--- src/rtl/retire_trace_buffer_if.sv ---
// retire_trace_buffer_if: valid/ready trace word stream between the buffer and the trace sink
// Signals:
//   valid  source -> sink  data holds a valid trace word
//   ready  sink -> source  sink accepts the word this cycle
//   data   source -> sink  current trace word (XLEN bits)
//   last   source -> sink  current word is the final word of its record
// Modports: master = trace source (the buffer), slave = trace sink.
interface retire_trace_buffer_if #(parameter int XLEN = 32);
   logic            valid;
   logic            ready;
   logic [XLEN-1:0] data;
   logic            last;
   modport master (output valid, data, last, input ready);
   modport slave (input valid, data, last, output ready);
endinterface

--- src/rtl/retire_trace_buffer.sv ---
// retire_trace_buffer: FIFO of retirement records serialized as 6-word valid/ready trace stream
// Parameters: XLEN field/word width, DEPTH FIFO depth in records (power of two, >= 2).
// Ports:
//   clk_i, rst_i                 clock and synchronous active-high reset
//   update_i                     one instruction retired this cycle, capture the record fields
//   pc_i, instr_i                retired PC and instruction word
//   reg_addr_i, reg_data_i       write-back destination (0 = none) and data
//   mem_addr_i, mem_data_i       store address (0 = none) and data
//   trace                        master side of the trace word stream
//   level_o                      records held, including the one being drained
//   retired_count_o              update_i pulses since reset, wraps at 2^32
//   overflow_o                   sticky, a record was dropped because the FIFO was full
module retire_trace_buffer #(
   parameter int XLEN  = 32,
   parameter int DEPTH = 16
) (
   input  logic                     clk_i,
   input  logic                     rst_i,
   input  logic                     update_i,
   input  logic [XLEN-1:0]          pc_i,
   input  logic [XLEN-1:0]          instr_i,
   input  logic [4:0]               reg_addr_i,
   input  logic [XLEN-1:0]          reg_data_i,
   input  logic [XLEN-1:0]          mem_addr_i,
   input  logic [XLEN-1:0]          mem_data_i,
   retire_trace_buffer_if.master    trace,
   output logic [$clog2(DEPTH):0]   level_o,
   output logic [31:0]              retired_count_o,
   output logic                     overflow_o
);
   localparam int AW = $clog2(DEPTH);
   localparam logic [AW:0] FULL = (AW+1)'(DEPTH);
   localparam logic [0:0] IDLE = 1'b0;
   localparam logic [0:0] SEND = 1'b1;
   logic [XLEN-1:0] pc_m [DEPTH];
   logic [XLEN-1:0] instr_m [DEPTH];
   logic [4:0]      ra_m [DEPTH];
   logic [XLEN-1:0] rd_m [DEPTH];
   logic [XLEN-1:0] ma_m [DEPTH];
   logic [XLEN-1:0] md_m [DEPTH];
   logic [AW-1:0]   wp_q, wp_d, rp_q, rp_d;
   logic [AW:0]     cnt_q, cnt_d;
   logic [2:0]      widx_q, widx_d;
   logic [31:0]     rc_q, rc_d;
   logic            ovf_q, ovf_d;
   logic [0:0]      state;
   logic            push, pop, xfer;
   logic [XLEN-1:0] word;
   // Full is judged on the pre-edge count, so a same-edge pop never makes room.
   always_comb begin
      state  = (cnt_q != '0) ? SEND : IDLE;
      xfer   = (state == SEND) & trace.ready;
      push   = update_i & (cnt_q != FULL);
      pop    = xfer & (widx_q == 3'd5);
      wp_d   = push ? wp_q + 1'b1 : wp_q;
      rp_d   = pop ? rp_q + 1'b1 : rp_q;
      cnt_d  = cnt_q + {{AW{1'b0}}, push} - {{AW{1'b0}}, pop};
      widx_d = !xfer ? widx_q : pop ? 3'd0 : widx_q + 3'd1;
      rc_d   = rc_q + {31'b0, update_i};
      ovf_d  = ovf_q | (update_i & ~push);
      word   = (widx_q == 3'd0) ? pc_m[rp_q] :
               (widx_q == 3'd1) ? instr_m[rp_q] :
               (widx_q == 3'd2) ? {{(XLEN-5){1'b0}}, ra_m[rp_q]} :
               (widx_q == 3'd3) ? rd_m[rp_q] :
               (widx_q == 3'd4) ? ma_m[rp_q] : md_m[rp_q];
      trace.valid = (state == SEND);
      trace.last  = (state == SEND) & (widx_q == 3'd5);
      trace.data  = (state == SEND) ? word : '0;
   end
   always_ff @(posedge clk_i) begin
      if (rst_i) begin
         wp_q   <= '0;
         rp_q   <= '0;
         cnt_q  <= '0;
         widx_q <= '0;
         rc_q   <= '0;
         ovf_q  <= 1'b0;
      end else begin
         wp_q   <= wp_d;
         rp_q   <= rp_d;
         cnt_q  <= cnt_d;
         widx_q <= widx_d;
         rc_q   <= rc_d;
         ovf_q  <= ovf_d;
      end
   end
   // Writes only land on the non-full tail, so the entry being drained is never touched.
   always_ff @(posedge clk_i) begin
      if (push && !rst_i) begin
         pc_m[wp_q]    <= pc_i;
         instr_m[wp_q] <= instr_i;
         ra_m[wp_q]    <= reg_addr_i;
         rd_m[wp_q]    <= reg_data_i;
         ma_m[wp_q]    <= mem_addr_i;
         md_m[wp_q]    <= mem_data_i;
      end
   end
   assign level_o         = cnt_q;
   assign retired_count_o = rc_q;
   assign overflow_o      = ovf_q;
endmodule

--- src/flat_wrapper.sv ---
// flat-port wrapper written by rule: the top's interface ports become plain ports
module retire_trace_buffer_flat 
#(
   parameter int XLEN  = 32,
   parameter int DEPTH = 16
)
  (clk_i, rst_i, update_i, pc_i, instr_i, reg_addr_i, reg_data_i, mem_addr_i, mem_data_i, level_o, retired_count_o, overflow_o, trace_valid, trace_data, trace_last, trace_ready);
  retire_trace_buffer_if #(.XLEN(XLEN)) trace_i ();
  input  logic clk_i;
  input  logic rst_i;
  input  logic update_i;
  input  logic [XLEN-1:0] pc_i;
  input  logic [XLEN-1:0] instr_i;
  input  logic [4:0] reg_addr_i;
  input  logic [XLEN-1:0] reg_data_i;
  input  logic [XLEN-1:0] mem_addr_i;
  input  logic [XLEN-1:0] mem_data_i;
  output logic [$clog2(DEPTH):0] level_o;
  output logic [31:0] retired_count_o;
  output logic overflow_o;
  output wire logic [$bits(trace_i.valid)-1:0] trace_valid;
  output wire logic [$bits(trace_i.data)-1:0] trace_data;
  output wire logic [$bits(trace_i.last)-1:0] trace_last;
  input wire logic [$bits(trace_i.ready)-1:0] trace_ready;
  assign trace_valid = trace_i.valid;
  assign trace_data = trace_i.data;
  assign trace_last = trace_i.last;
  assign trace_i.ready = trace_ready;
  retire_trace_buffer #(.XLEN(XLEN), .DEPTH(DEPTH)) u_core (.clk_i(clk_i), .rst_i(rst_i), .update_i(update_i), .pc_i(pc_i), .instr_i(instr_i), .reg_addr_i(reg_addr_i), .reg_data_i(reg_data_i), .mem_addr_i(mem_addr_i), .mem_data_i(mem_data_i), .trace(trace_i), .level_o(level_o), .retired_count_o(retired_count_o), .overflow_o(overflow_o));
endmodule
--- config.mk ---
export PLATFORM = asap7
export DESIGN_NAME = retire_trace_buffer_flat
export DESIGN_NICKNAME = d
export VERILOG_FILES = /design/src/rtl/retire_trace_buffer_if.sv /design/src/rtl/retire_trace_buffer.sv /design/src/flat_wrapper.sv
export SDC_FILE = /design/constraint.sdc
export NUM_CORES = 2
export LEC_CHECK = 0
export BUFFER_PORTS_ARGS = -buffer_cell BUFx2_ASAP7_75t_R
export CAP_MARGIN = 40
export CORE_MARGIN = 1.2
export CORE_UTILIZATION = 55
export CORNER = BC
export CTS_CLUSTER_DIAMETER = 10
export DETAILED_ROUTE_END_ITERATION = 16
export MAX_ROUTING_LAYER = M5
export PLACE_DENSITY = 0.74
export SLEW_MARGIN = 20
export SYNTH_ARGS = -nofsm -noshare
export SYNTH_HDL_FRONTEND = slang
export SYNTH_SLANG_ARGS = --single-unit
--- constraint.sdc ---
# times in ps, capacitances in fF
create_clock -name clk_i -period 730 [get_ports clk_i]
set_clock_uncertainty 10 [all_clocks]
set_input_delay 0 -clock clk_i [delete_from_list [all_inputs] [get_ports clk_i]]
set_output_delay 0 -clock clk_i [all_outputs]
set_load 0.5 [all_outputs]
======== Word-level counts from Yosys, hierarchy flattened ========
Memory sizes are Yosys's and may differ from the RTL's. A register that Yosys moved wholly into a read port is not among the register bits.
Cells that the tools add are included.
word-level totals
  register bits ........................... 49
  memory bits (writable) .................. 2640
  output and inout port bits .............. 72
  memories ................................ 6
memory list
  memory          depth  width  rd ports  clocked after Yosys merged registers in  wr ports  line                       text
  u_core.instr_m  16     32     1         1                                        1         retire_trace_buffer.sv:36  logic [XLEN-1:0] instr_m [DEPTH];
  u_core.ma_m     16     32     1         1                                        1         retire_trace_buffer.sv:39  logic [XLEN-1:0] ma_m [DEPTH];
  u_core.md_m     16     32     1         1                                        1         retire_trace_buffer.sv:40  logic [XLEN-1:0] md_m [DEPTH];
  u_core.pc_m     16     32     1         1                                        1         retire_trace_buffer.sv:35  logic [XLEN-1:0] pc_m [DEPTH];
  u_core.rd_m     16     32     1         1                                        1         retire_trace_buffer.sv:38  logic [XLEN-1:0] rd_m [DEPTH];
  u_core.ra_m     16     5      1         1                                        1         retire_trace_buffer.sv:37  logic [4:0] ra_m [DEPTH];
cells by class
  $add $sub $neg .......................... 6
  equality and inequality tests ........... 6
  mux-type cells .......................... 22
  bitwise logic cells ..................... 7
  reduce and logical (&&, ||, !) cells .... 4
operators by type and width
  operator                                        number
  2-to-1 mux 32 bit                               6
  2-to-1 mux 4 bit                                12
  adder 32 x 1 -> 32 bit                          1
  adder 4 x 1 -> 4 bit (second input constant)    2
  == test 3 x 2 -> 1 bit (second input constant)  2
  == test 3 bit (second input constant)           2
  adder 5 x 1 -> 5 bit                            1
  bitwise AND 1 bit                               5
  inequality test 5 bit (second input constant)   1
  nonzero test 5 bit                              1
  subtractor 5 x 1 -> 5 bit                       1
  adder 3 x 1 -> 3 bit (second input constant)    1
  == test 3 x 1 -> 1 bit (second input constant)  1
  zero test 3 bit                                 1
  2-to-1 mux 1 bit                                3
  2-to-1 mux 3 bit                                1
  logical AND 1 bit                               1
  zero test 1 bit                                 1
  NOT 1 bit                                       1
  bitwise OR 1 bit                                1

======== Depth between registers and ports, before layout ========
  depth in word-level cells ............... 7
  mapped depth ............................ 14
  gate-level depth less buffers ........... 12

======== Worst setup path before layout ========
OpenSTA, ideal clock, no wires.
  path kind ............................... register to register
  start point ............................. register u_core.cnt_q[2] (netlist: u_core.level_o[2])
  end point ............................... register u_core.cnt_q[4] (netlist: u_core.level_o[4])
  setup time .............................. 15.0 ps
  arrival time ............................ 307.6 ps
  required time ........................... 705.0 ps
  setup slack ............................. 397.4 ps
  stages on the path, launching flop included .. 15
  path through ............................ DFFHQNx1 BUFx2 AND4x1 NAND2x1 NAND3x1 OR3x1 BUFx2 XNOR2x2 OR2x2 FAx1 INVx1 OR4x1 OA21x2 XNOR2x2 AND2x2
between the ends
  word-level cells in the longest chain between the ends .. 5
  elaborated cells between the ends (all ways) .. 8
  classes of those cells .................. 2 x add/sub; 1 x eq/ne; 1 x mux; 3 x bitwise; 1 x reduce/logical
RTL lines
  item                                                                          line                       text
  start: declaration                                                            retire_trace_buffer.sv:42  logic [AW:0] cnt_q, cnt_d;
  start signal: assignment                                                      retire_trace_buffer.sv:81  cnt_q <= cnt_d;
  parallel branches: the longest is 4 deep, another holds adder 5 x 1 -> 5 bit  n/a
  subtractor 5 x 1 -> 5 bit (*)                                                 retire_trace_buffer.sv:57  cnt_d = cnt_q + {{AW{1'b0}}, push} - {{AW{1'b0}}, pop};
Mark *: on every way between the ends.
A chain may end at the register's enable or synchronous reset.

==> impl_metrics.json <==
{
  "outcome": "complete, no violations",
  "dpl.hpwl_mm": 26.45,
  "synth_comb_area_leader": "compound AO/OA/AOI/OAI gates",
  "slew_headroom_pct": 6.607,
  "die_y_um": 59.53,
  "swShare_pct": 24.90,
  "cts_sinks": 2693,
  "drt_wl_total_mm": 45.28,
  "synth_area_mm2": 0.001795,
  "drc_errors": 0,
  "gp_congestion": 0.6360,
  "cpLargestDelayFamily": "buffers and inverters",
  "nFillCells": 15680,
  "htree_levels": 4,
  "clk_pin_slew_ps": 18,
  "internal-power_mw": 12.07,
  "tritoncts": "done",
  "critical_path_peak_fanout": 71,
  "final_nets": 15610,
  "grt_max_degree": 123,
  "setup_viol": 0,
  "synth_ff_type": "DFFHQNx1",
  "hold_viol_final": 0,
  "grt_pass1_wl_mm": 67.22,
  "fin_crit_sh_pct": 79.73,
  "num_rows": 211,
  "antenna_left": 0,
  "clock.fmax_mhz": 1718,
  "ios": 241,
  "yosys.area.top_type": "DFFHQNx1",
  "synth_fp_nets": 14540,
  "reg2reg_slack_ps": 277,
  "ir_drop_v": 0.003328,
  "start_util_pct": 55.21,
  "p_switching_mw": 4.000,
  "dr_total_vias": 130500,
  "slowest_stage": "DFFHQNx3",
  "die_area_mm2": 0.003544,
  "slowest_delay_ps": 82,
  "maxCapViolCount": 0,
  "critPathArrivalTime_ps": 572,
  "async_reset_ff_share_pct": 0,
  "worst_setup_path_end_kind": "output pin",
  "tns_ps": 0,
  "die_w_um": 59.53,
  "seq_power_share_pct": 47.4,
  "synth_warnings": 1,
  "whs_ps": 18.99,
  "p_leak_nw": 1347,
  "hp-class": "in -> reg",
  "io_buffers": 240,
  "drt-wirelength-per-cell_um": 2.797,
  "power_density_mw_per_mm2": 8119,
  "seq_area_frac_synth_pct": 43.74,
  "slew_violations": 0,
  "cts_buffers": 146,
  "first_pass_iters": 7,
  "synth.avg_cell_area_um2": 0.1249,
  "dp_cells": 14170,
  "fin_crit_ps": 582.0,
  "cp-start-kind": "register",
  "p_clk_share_pct": 32.3,
  "grt_pass1_vias": 117900,
  "coreArea_mm2": 0.003252,
  "worstMarginPinSlew_ps": 298.9,
  "area_delta_synth_final_pct": 10.24,
  "grt.overflow.total": 0,
  "synth.area.top_cells": "DFFHQNx1, AO21x1, NOR2x1",
  "synth.distinct_cells": 35,
  "diodes": 0,
  "syn_inst": 14370,
  "yosys.area_share.simple_pct": 23.36,
  "rsz0062_at_grt": "no",
  "worstPathRequired_ps": 720,
  "stdcell_count": 16190,
  "clk_latency_ps": 100,
  "cp_cell_sequence": "INVx3 -> BUFx16f -> BUFx6f -> BUFx16f -> OA211x2 -> OR3x1 -> AND3x1 -> OR3x1 -> OA211x2 -> BUFx2",
  "path_buf_inv": 5,
  "synth_xor_area_share_pct": 0.2063,
  "drt_iter0_drc": 3603,
  "drive_gt1_share_pct": 27.66,
  "clk_path_buf_depth": 4,
  "synth_top_area_share_pct": 43.74,
  "ys_ff_latch": 2693,
  "viasPerCell": 8.059,
  "power.total_mw": 16.07,
  "synth_compound_area_share_pct": 25.18,
  "clockRootBuffer": "BUFx16f",
  "pwr-share-comb_pct": 20.4,
  "track_usage_pct": 19.22,
  "synth_fa_ha_area_share_pct": 0.01137,
  "critical_path_class": "reg -> out"
}
==> final timing paths <==
| kind | from | to | depth (start not counted) |
|---|---|---|---|
| hold reg to reg | u_core.rp_q[1] | register | 2 |
| setup / recovery | register | trace_data[18] | 10 |
| hold / removal | pc_i[16] | u_core.pc_m[15][16] | 10 |
| setup reg to reg | u_core.level_o[2] | u_core.md_m[1][16] | 10 |
==> layout make-up <==
type                    instances  area [µm²]  share of cell area, %
multi-input cells            9486       877.0                  44.32
flip-flops and latches       2693       785.4                  39.69
clock buffers                 222       75.57                  3.818
repair buffers               2251       178.3                  9.009
inverters                     866       38.00                  1.920
clock inverters                35       6.240                 0.3153
well taps                     635       18.52                 0.9356
==> tightest hold or removal path: stages <==
cell	delay (ps)
BUFx2	11
BUFx2	12
BUFx2	12
BUFx2	12
BUFx2	13
BUFx2	12
BUFx2	12
BUFx2	12
BUFx2	24
AO21x1	21
==> power groups by stage <==
stage | combinational [mW] | clock [mW] | sequential, mW
finish | 3.27 | 5.19 | 7.61
global route | 3.40 | 5.34 | 7.64
CTS | 3.24 | 5.18 | 7.61
detailed placement | 2.95 | 0 | 7.80
global placement | 2.92 | 0 | 7.79
floorplan | 2.55 | 0 | 7.75
==> registers in the layout (all words and copies together) (netlist names), named ones only <==
name / count
u_core.ra_m: 80
u_core.md_m: 512
u_core.wp_q: 4
u_core.overflow_o: 1
u_core.retired_count_o: 32
u_core.pc_m: 512
u_core.ma_m: 512
u_core.instr_m: 512
u_core.rd_m: 512
u_core.rp_q: 4
u_core.widx_q: 3
u_core.level_o: 5
==> cell usage after synthesis (all sizes together), types with 3 or more instances <==
cell    number
AND2       407
AND3       192
AND4        19
AO21      3298
AO22         3
AO221       24
AO32         7
AO33        11
AOI21       51
AOI211      35
BUF       1326
DFFHQN    2693
INV        866
NAND2      862
NOR2      2654
OA21        96
OA211     1023
OA33         7
OAI21      116
OAI22        5
OR2        210
OR3        399
OR4         27
OR5         10
XNOR2       21
==> placed cells by master, fill, tap and decap left out, drive strengths merged, types with 192 or more instances in the layout <==
master and count:
AND2 407, OR2 210, NAND2 862, AO21 3298, OA211 1023, AND3 192
OR3 399, INV 890, BUF 2473, DFFHQN 2693, NOR2 2654
==> metrics by stage <==
stage	util, %	setup WS, ps	area, µm²
floorplan	-	397.4	1795
CTS	60.73	167.7	1975
detailed placement	54.29	287.4	1765
global route	60.86	132.2	1979
global placement	54.20	256.3	1762
finish	60.86	148.0	1979
==> per-layer routing <==
| layer | up-vias | GRT usage (%) | wire [µm] |
|---|---|---|---|
| M1 | 49760 | - | - |
| M2 | 71160 | 35.12 | 16070 |
| M3 | 8964 | 30.85 | 22110 |
| M4 | 581 | 3.838 | 6199 |
| M5 | 0 | 1.913 | 900 |
| M6 | 0 | - | 0 |
| M7 | - | - | 0 |
==> kinds of logic (layout without fill, tap and decap cells) <==
kind of cell / after synthesis / in the layout
compound gates: 4680 / 4680
flops: 2693 / 2693
xor+xnor: 23 / 23
buf+inv: 2192 / 3374
simple gates: 4782 / 4782
fa+ha+maj: 1 / 1
==> repair_timing <==
item / 4_1_cts / 5_1_grt
resized for setup: 0 / 0
hold buffers: 1751 / 0
setup buffers: 0 / 0
hold endpoints to repair: 2693 / 0
No activity file was read; power rests on OpenSTA's default activity.
